File: src/rtl/maxpool_2x2.sv
// Streaming 2x2 stride-2 max-pool over a raster pixel stream.
// One line buffer of horizontal maxima; no backpressure.
module maxpool_2x2 #(
  parameter int IN_WIDTH   = 5,
  parameter int IN_HEIGHT  = 5,
  parameter int IN_CHANNEL = 3,
  parameter int DATA_WIDTH = 8
) (
  input  logic                             clk,
  input  logic                             rst,
  input  logic [DATA_WIDTH*IN_CHANNEL-1:0] i_data,
  input  logic                             i_valid,
  output logic [DATA_WIDTH*IN_CHANNEL-1:0] o_data,
  output logic                             o_valid,
  output logic                             o_last
);

  localparam int OUT_W = IN_WIDTH / 2;
  localparam int OUT_H = IN_HEIGHT / 2;
  localparam int PW    = DATA_WIDTH * IN_CHANNEL;
  localparam int CW    = $clog2(IN_WIDTH);
  localparam int RW    = $clog2(IN_HEIGHT);
  localparam int LW    = (OUT_W > 1) ? $clog2(OUT_W) : 1;

  localparam logic [CW-1:0] COL_END = CW'(IN_WIDTH - 1);
  localparam logic [CW-1:0] COL_LIM = CW'(2 * OUT_W - 1);
  localparam logic [RW-1:0] ROW_END = RW'(IN_HEIGHT - 1);
  localparam logic [RW-1:0] ROW_LIM = RW'(2 * OUT_H - 1);

  logic [CW-1:0] r_col;
  logic [RW-1:0] r_row;
  logic [PW-1:0] r_h;
  logic [PW-1:0] r_lb [OUT_W];
  logic [PW-1:0] r_o_data;
  logic          r_o_valid;
  logic          r_o_last;

  logic [LW-1:0] w_lb_idx;
  logic [PW-1:0] w_lb_rd;
  logic [PW-1:0] w_hmax;
  logic [PW-1:0] w_pool;
  logic          w_in_col;
  logic          w_in_row;
  logic          w_h_wr;
  logic          w_lb_wr;
  logic          w_emit;
  logic          w_last;

  assign w_lb_idx = LW'(r_col >> 1);
  assign w_lb_rd  = r_lb[w_lb_idx];
  assign w_in_col = (r_col <= COL_LIM);
  assign w_in_row = (r_row <= ROW_LIM);

  // Even in-range column loads h; odd column with valid row pools.
  assign w_h_wr  = i_valid && w_in_col && !r_col[0];
  assign w_lb_wr = i_valid && w_in_col && r_col[0]
                   && w_in_row && !r_row[0];
  assign w_emit  = i_valid && w_in_col && r_col[0]
                   && w_in_row && r_row[0];
  assign w_last  = (r_col == COL_LIM) && (r_row == ROW_LIM);

  // Per-channel unsigned max: horizontal pair, then against line buffer.
  for (genvar k = 0; k < IN_CHANNEL; k++) begin : g_ch
    logic [DATA_WIDTH-1:0] w_a;
    logic [DATA_WIDTH-1:0] w_b;
    logic [DATA_WIDTH-1:0] w_m;
    logic [DATA_WIDTH-1:0] w_l;
    assign w_a = r_h[DATA_WIDTH*k +: DATA_WIDTH];
    assign w_b = i_data[DATA_WIDTH*k +: DATA_WIDTH];
    assign w_m = (w_a > w_b) ? w_a : w_b;
    assign w_l = w_lb_rd[DATA_WIDTH*k +: DATA_WIDTH];
    assign w_hmax[DATA_WIDTH*k +: DATA_WIDTH] = w_m;
    assign w_pool[DATA_WIDTH*k +: DATA_WIDTH] = (w_l > w_m) ? w_l : w_m;
  end

  // Raster position counters, hold register and registered outputs.
  always_ff @(posedge clk or posedge rst) begin
    if (rst) begin
      r_col     <= '0;
      r_row     <= '0;
      r_h       <= '0;
      r_o_data  <= '0;
      r_o_valid <= 1'b0;
      r_o_last  <= 1'b0;
    end else begin
      r_o_valid <= 1'b0;
      r_o_last  <= 1'b0;
      if (i_valid) begin
        if (r_col == COL_END) begin
          r_col <= '0;
          r_row <= (r_row == ROW_END) ? '0 : r_row + RW'(1);
        end else begin
          r_col <= r_col + CW'(1);
        end
      end
      if (w_h_wr) begin
        r_h <= i_data;
      end
      if (w_emit) begin
        r_o_data  <= w_pool;
        r_o_valid <= 1'b1;
        r_o_last  <= w_last;
      end
    end
  end

  // Line buffer: written on even rows before every odd-row read, so no reset.
  always_ff @(posedge clk) begin
    if (w_lb_wr) begin
      r_lb[w_lb_idx] <= w_hmax;
    end
  end

  assign o_data  = r_o_data;
  assign o_valid = r_o_valid;
  assign o_last  = r_o_last;

endmodule

File: config.mk
export PLATFORM = ihp-sg13g2
export DESIGN_NAME = maxpool_2x2
export DESIGN_NICKNAME = d
export VERILOG_FILES = /design/src/rtl/maxpool_2x2.sv
export SDC_FILE = /design/constraint.sdc
export NUM_CORES = 1
export LEC_CHECK = 0
export ABC_AREA = 1
export BUFFER_PORTS_ARGS = -buffer_cell sg13g2_buf_2
export CAP_MARGIN = 20
export CORE_AREA = 24 24 146 198
export DETAILED_ROUTE_END_ITERATION = 8
export DIE_AREA = 0 0 170 222
export HOLD_SLACK_MARGIN = 0.02
export PLACE_DENSITY_LB_ADDON = 0.2
export SYNTH_ARGS = -nofsm -noshare
export SYNTH_HDL_FRONTEND = slang
export SYNTH_SLANG_ARGS = --single-unit
File: constraint.sdc
create_clock -name clk -period 1.8 [get_ports clk]
set_clock_uncertainty 0.1 [all_clocks]
set_input_delay 0.18 -clock clk [delete_from_list [all_inputs] [get_ports clk]]
set_output_delay 0.18 -clock clk [all_outputs]
set_load 0.03 [all_outputs]
==> results of run 1 <==
[timing repair]
action	in CTS	in global routing
pin swaps	35	39
hold buffers	1	0
setup buffers	36	15
endpoints found under the setup margin	21	23
gates resized for setup	26	38
endpoints found under the hold margin	3	0
[cells by family (layout without fill, tap and decap cells)]
logic type / after synthesis / after routing / synth area share
other: 1 / 48 / 0.000647
flip-flops: 104 / 104 / 0.454
AO/OA/AOI/OAI: 129 / 129 / 0.105
XOR/XNOR: 14 / 14 / 0.0181
AND/OR/NAND/NOR: 481 / 481 / 0.349
buffers and inverters: 110 / 413 / 0.0668
multiplexers: 4 / 4 / 0.00647
[worst max-delay path, delay by kind of cell (launching register included)]
| kind | cells | cell delay [ns] |
|---|---|---|
| AOI/OAI and AO/OA | 2 | 0.19 |
| xor gates and xnor gates | 1 | 0.10 |
| buffers and inverters | 6 | 0.46 |
| DFF | 1 | 0.19 |
| and+or+nand+nor | 12 | 0.90 |
[metrics by stage]
stage	area, um^2	power, mW	util	hold WS, ns	TNS (ns)
after floorplan	11600	8.37	-	0.154	0
after global placement	13400	9.93	0.645	0.179	-3.53
after detailed placement	13400	10.0	0.645	0.185	-4.09
after CTS	14600	12.6	0.702	0.0231	-2.68
after global routing	14800	13.7	0.711	0.0439	-6.90
final	14800	12.9	0.711	0.0447	-3.33
[worst max-delay path by stage]
stage | from | to | slack [ns] | depth (start not counted)
after floorplan | r_h[6] | o_data[1] | 0.03 | 18
final | r_h[23] | o_data[17] | -0.27 | 21
after detailed placement | i_data[23] | o_data[17] | -0.27 | 18
after global routing | r_h[23] | o_data[17] | -0.49 | 18
after CTS | r_h[23] | o_data[17] | -0.25 | 17
after global placement | i_data[23] | o_data[17] | -0.27 | 18
[area by class of cell]
class | count | area (um^2)
clock buffer | 17 | 749
clock inverter | 8 | 43.5
fill | 1100 | 5980
inverter | 78 | 430
multi-input combinational | 628 | 5520
sequential | 104 | 5110
tie | 48 | 348
timing repair buffer | 310 | 2550
[synthesized netlist by cell type, drive strengths merged]
| master | number |
|---|---|
| and2 | 2 |
| o21ai | 65 |
| buf | 32 |
| a22oi | 2 |
| xnor2 | 8 |
| nand2b | 47 |
| nor2 | 109 |
| nor4 | 1 |
| nand2 | 210 |
| mux2 | 4 |
| a21oi | 61 |
| nor3 | 3 |
| a21o | 1 |
| tiehi | 1 |
| dfrbpq | 104 |
| nand3b | 5 |
| nand3 | 90 |
| nor2b | 14 |
| xor2 | 6 |
| inv | 78 |
[per-layer routing]
metal,GRT usage,part of all wire
Metal5,0,0.0015
Metal4,0,0.035
Metal3,0.121,0.41
Metal2,0.210,0.55
[state kept, by name, summed over array words and instances, names as in the netlist]
signal	count
r_lb	48
o_data	24
o_last	1
r_h	24
r_row	3
o_valid	1
r_col	3
[power breakdown]
group | internal, mW | switching (mW)
sequential | 4.63 | 0.388
clock | 1.34 | 0.690
combinational | 2.59 | 3.22
total | 8.56 | 4.30
==> summary.txt, run 1 <==
Worst setup path
  • FF-to-FF End: o_data[17]
  • Worst Path Arrival: 2.15 ns
  • CP Cell Sequence: xnor2_1 -> nand3_1 -> buf_1 -> nor2_2 -> nor2b_2 -> nand2_2 -> nand2_2 -> buf_2 -> buf_1 -> o21ai_1 -> inv_1 -> nor2_2 -> buf_1 -> inv_1 -> o21ai_1 -> nor2_1 -> nand2_2 -> nand2_2 -> nand2_1 -> nand3_1 -> nand2_1
  • Worst setup EP type: flip-flop
  • Max stage delay on crit path: 0.19 ns
  • WP data required: 1.88 ns
  • Crit Path Max Fanout: 7
  • Crit-path slowest cell: dfrbpq_2
  • R2R cell count: 21
  • Setup Crit Path Kind: flip-flop to flip-flop
  • Reg2reg start: r_h[23]
  • Cell repeated most along the worst path: nand2_2
  • FF-to-FF setup slack: -0.27 ns
  • Kind of start point of the critical path: flip-flop

Routing
  • Post-route ant nets: 0
  • DR vias: 6,209
  • Routed length on Metal3: 9020 um
  • Post-Route WL: 21,900 um
  • Remaining DRCs: 0
  • Metal2 wire length: 12,100 um
  • Pre-antenna DRT Iters: 4
  • Initial DRC Count: 238
  • Wire length on Metal4: 772 um
  • Routed len/inst: 18.3 um
  • Vias per cell: 5.20

Yosys
  • Synth warnings: 1
  • Synth top area share: 0.454
  • Cells after Synth: 843
  • Synthesized cell area: 11,200 um^2
  • Syn avg cell area: 13.3 um^2
  • Cell taking the most area after synthesis: dfrbpq_1
  • Seq/Total Area, Yosys: 0.454
  • Synth top area cells: dfrbpq_1 45%, nand2_1 12%, nand3_1 7.3%
  • Distinct cells, synth: 28
  • Synthesis-stage register bit count: 104

GRT
  • GRT Overall Usage: 0.0802
  • Vias in the first global route: 5,981
  • Largest net degree at the start of global routing: 17
  • Initial antenna violation count: 0
  • First-pass GRT wire length: 35,400 um
  • Total global routing overflow: 0

STA
  • Max-fanout violation count: 1
  • Slew @ Worst Pin: 0.250 ns
  • Slew Limit Fails: 0
  • Period Utilization, post-route: 1.15
  • Final hold violations: 0
  • Max Fclk: 0.484 GHz
  • RSZ-0062 raised after global routing: true
  • Max-slew headroom: 0.900
  • Worst setup margin: -0.267 ns
  • Crit path time final: 2.07 ns
  • Endpoints failing setup: 21

Place
  • Number of port buffers: 52
  • RePlAce Congestion: 0.500
  • Setup WS pre-CTS: -0.274 ns
  • Placed cell count: 1,121
  • DP Wirelength: 16,700 um

Cells and area
  • Commonest non-fill, non-tap cell in the layout: buf_1
  • Post-route insts no fill: 1,193
  • Layout Nets: 1,214
  • Ant diodes: 0
  • Fraction of layout cells with a size suffix above 1: 0.162
  • Most frequent cells in the layout: 213 x buf_1, 163 x nand2_1, 97 x dfrbpq_1
  • Area delta synth->final: 31.4%

Job
  • Max cap viols: 0

Floorplanning
  • Core Region: 20,700 um^2
  • Die Wd: 170 um
  • Chip height: 222 um
  • Ports: 53
  • Site Rows: 45
  • TAP cells: 0
  • Die ar.: 37,700 um^2
  • Initial Util: 0.541

Power and ir drop
  • Power Density: 871 nW/um^2
  • Peak VDD IR: 15,400 uV
  • Leak: 452 nW

Clock network
  • Clock Latency Late Sink: 0.30 ns
  • Clock Tree Buf Depth: 2
  • CTS clock-pin slew for the worst setup and hold paths: 0.03 ns
  • H-Tree Depth: 4
  • Clk Tree Root Cell: buf_8
  • Clk sink count: 104
  • CTS tree: done
  • CTS buffer count: 17

Run status
  • Outcome: complete, but fails checks
  • Failing checks: fanout limit, setup timing

Worst hold path
  • Hold_sp: i_data[9]
  • Hold Path Stages: 4
  • Hold Path Class: input pin to flip-flop
  • Hold Path End: r_h[9]
Note: power is estimated with default switching activity, not from simulation.
==> run 2, diff against run 1 <==
Settings changed: SETUP_SLACK_MARGIN set to 0.02.
==> run 2 against run 1 <==
Effect of this change: the flow still finishes with violations (fanout limit, setup timing); clock power hardly changed; worst setup slack worse by 0.0012 ns; die area stayed put; fmax hardly changed; combinational power hardly changed; via count hardly changed; global-route usage hardly changed; first-iteration DRC count is 0.84% lower; total power hardly changed; cell count stayed put; largest cell class unchanged; highest routed layer unchanged.
==> summary.txt, run 2 (same netlist as run 1, synthesis figures left out) <==
Run status
  • Outcome: complete, but fails checks
  • Failing checks: fanout limit, setup timing

Clock network
  • CTS tree: done
  • Clock Tree Buf Depth: 2
  • CTS clock-pin slew for the worst setup and hold paths: 0.03 ns
  • Clk sink count: 104
  • Clock Latency Late Sink: 0.30 ns
  • H-Tree Depth: 4
  • CTS buffer count: 17
  • Clk Tree Root Cell: buf_8

Routing
  • Wire length on Metal4: 786 um
  • Post-route ant nets: 0
  • Remaining DRCs: 0
  • Routed length on Metal3: 9020 um
  • Metal2 wire length: 12,000 um
  • Vias per cell: 5.20
  • Initial DRC Count: 236
  • DR top layer: Metal5
  • Routed len/inst: 18.3 um
  • Pre-antenna DRT Iters: 4
  • Post-Route WL: 21,800 um
  • DR vias: 6,207

STA
  • Period Utilization, post-route: 1.15
  • Max-slew headroom: 0.900
  • Crit path time final: 2.07 ns
  • Max-fanout violation count: 1
  • Final setup TNS: -3.33 ns
  • Slew @ Worst Pin: 0.250 ns
  • RSZ-0062 raised after global routing: true
  • Slew Limit Fails: 0
  • Final hold violations: 0
  • Worst setup margin: -0.268 ns
  • Max Fclk: 0.484 GHz
  • Endpoints failing setup: 21

Worst setup path
  • Reg2reg start: r_h[23]
  • Worst Path Arrival: 2.15 ns
  • Crit path launch: r_h[23]
  • WP data required: 1.88 ns
  • Worst setup EP type: flip-flop
  • Setup Crit Path Kind: flip-flop to flip-flop
  • FF-to-FF setup slack: -0.27 ns
  • Kind of start point of the critical path: flip-flop
  • Crit Path Max Fanout: 7

Power and ir drop
  • Peak VDD IR: 15,400 uV
  • Leak: 451 nW
  • Power Density: 871 nW/um^2
  • Overall Power: 12.9 mW

GRT
  • Vias in the first global route: 5,977
  • First-pass GRT wire length: 35,400 um
  • GRT Overall Usage: 0.0801
  • Largest net degree at the start of global routing: 17
  • Initial antenna violation count: 0
  • Total global routing overflow: 0

Place
  • DP Wirelength: 16,700 um
  • RePlAce Congestion: 0.500
  • Setup WS pre-CTS: -0.274 ns
  • Number of port buffers: 52

Cells and area
  • Ant diodes: 0
  • Area delta synth->final: 31.5%
  • Most frequent cells in the layout: 212 x buf_1, 163 x nand2_1, 97 x dfrbpq_1
  • Max reg flops: 48
  • Layout Nets: 1,214
  • Final Core Density: 0.712
  • Fraction of layout cells with a size suffix above 1: 0.163
  • Commonest non-fill, non-tap cell in the layout: buf_1
  • Reg with most FFs: r_lb

Floorplanning
  • Initial Util: 0.541
  • Die ar.: 37,700 um^2
  • Core Region: 20,700 um^2
  • Chip height: 222 um
  • TAP cells: 0
  • Die Wd: 170 um
  • Site Rows: 45
  • Ports: 53

Worst hold path
  • Hold Path Class: input pin to flip-flop
  • Hold_sp: i_data[9]

Job
  • Max cap viols: 0
[run 2: changes by cell type in the layout (fill, tap and decap cells not counted)]
cell | previous run | this run
buf_1 | 213 | 212
buf_2 | 84 | 85
[run 2: critical path, cell delays in order, from the launching register on]
cell and delay, ns:
dfrbpq_2 0.19, xnor2_1 0.10, nand3_1 0.13, buf_1 0.10
nor2_2 0.06, nor2b_2 0.05, nand2_2 0.05, nand2_2 0.09
buf_2 0.10, buf_1 0.06, o21ai_1 0.11, inv_1 0.09
nor2_2 0.07, buf_1 0.08, inv_1 0.03, o21ai_1 0.08
nor2_1 0.07, nand2_2 0.06, nand2_2 0.11, nand2_1 0.06
nand3_1 0.10, nand2_1 0.05
[run 2: through the flow]
| step | cell area (um^2) | hold WS, ns | std cells |
|---|---|---|---|
| 2_1_floorplan | 11600 | 0.154 | 890 |
| 3_3_place_gp | 13400 | 0.179 | 1121 |
| 3_5_place_dp | 13400 | 0.185 | 1121 |
| 4_1_cts | 14600 | 0.0231 | 1183 |
| 5_1_grt | 14800 | 0.0439 | 1193 |
| 6_report | 14800 | 0.0446 | 1193 |
[run 2: what timing repair did]
item	4_1_cts	5_1_grt
endpoints found under the hold margin	3	0
hold buffers	1	0
setup buffers	36	16
endpoints found under the setup margin	21	23
pin swaps	35	38
resized for setup	27	38
[run 2: power breakdown]
group	switching [mW]	internal, mW
combinational	3.22	2.59
sequential	0.387	4.63
clock	0.690	1.34
total	4.29	8.56
[run 2: final cells by class]
class / instances / area, um^2
Clock buffer: 17 / 749
Clock inverter: 8 / 43.5
Fill cell: 1105 / 5980
Inverter: 78 / 430
Multi-Input combinational cell: 628 / 5520
Sequential cell: 104 / 5110
Tie cell: 48 / 348
Timing Repair Buffer: 310 / 2550
[run 2: worst paths after layout]
check / cells past startpoint / to
max in group asynchronous: 4 / o_data[5]
max reg2reg: 21 / o_data[17]
min: 4 / r_h[9]
min in group asynchronous: 3 / r_col[2]
max: 21 / o_data[17]
min reg2reg: 2 / o_data[18]
[run 2: metal layers]
metal | vias up | global-route usage
Metal1 | 3435 | -
Metal2 | 2624 | 0.209
Metal3 | 146 | 0.121
Metal4 | 2 | 0
Metal5 | - | 0
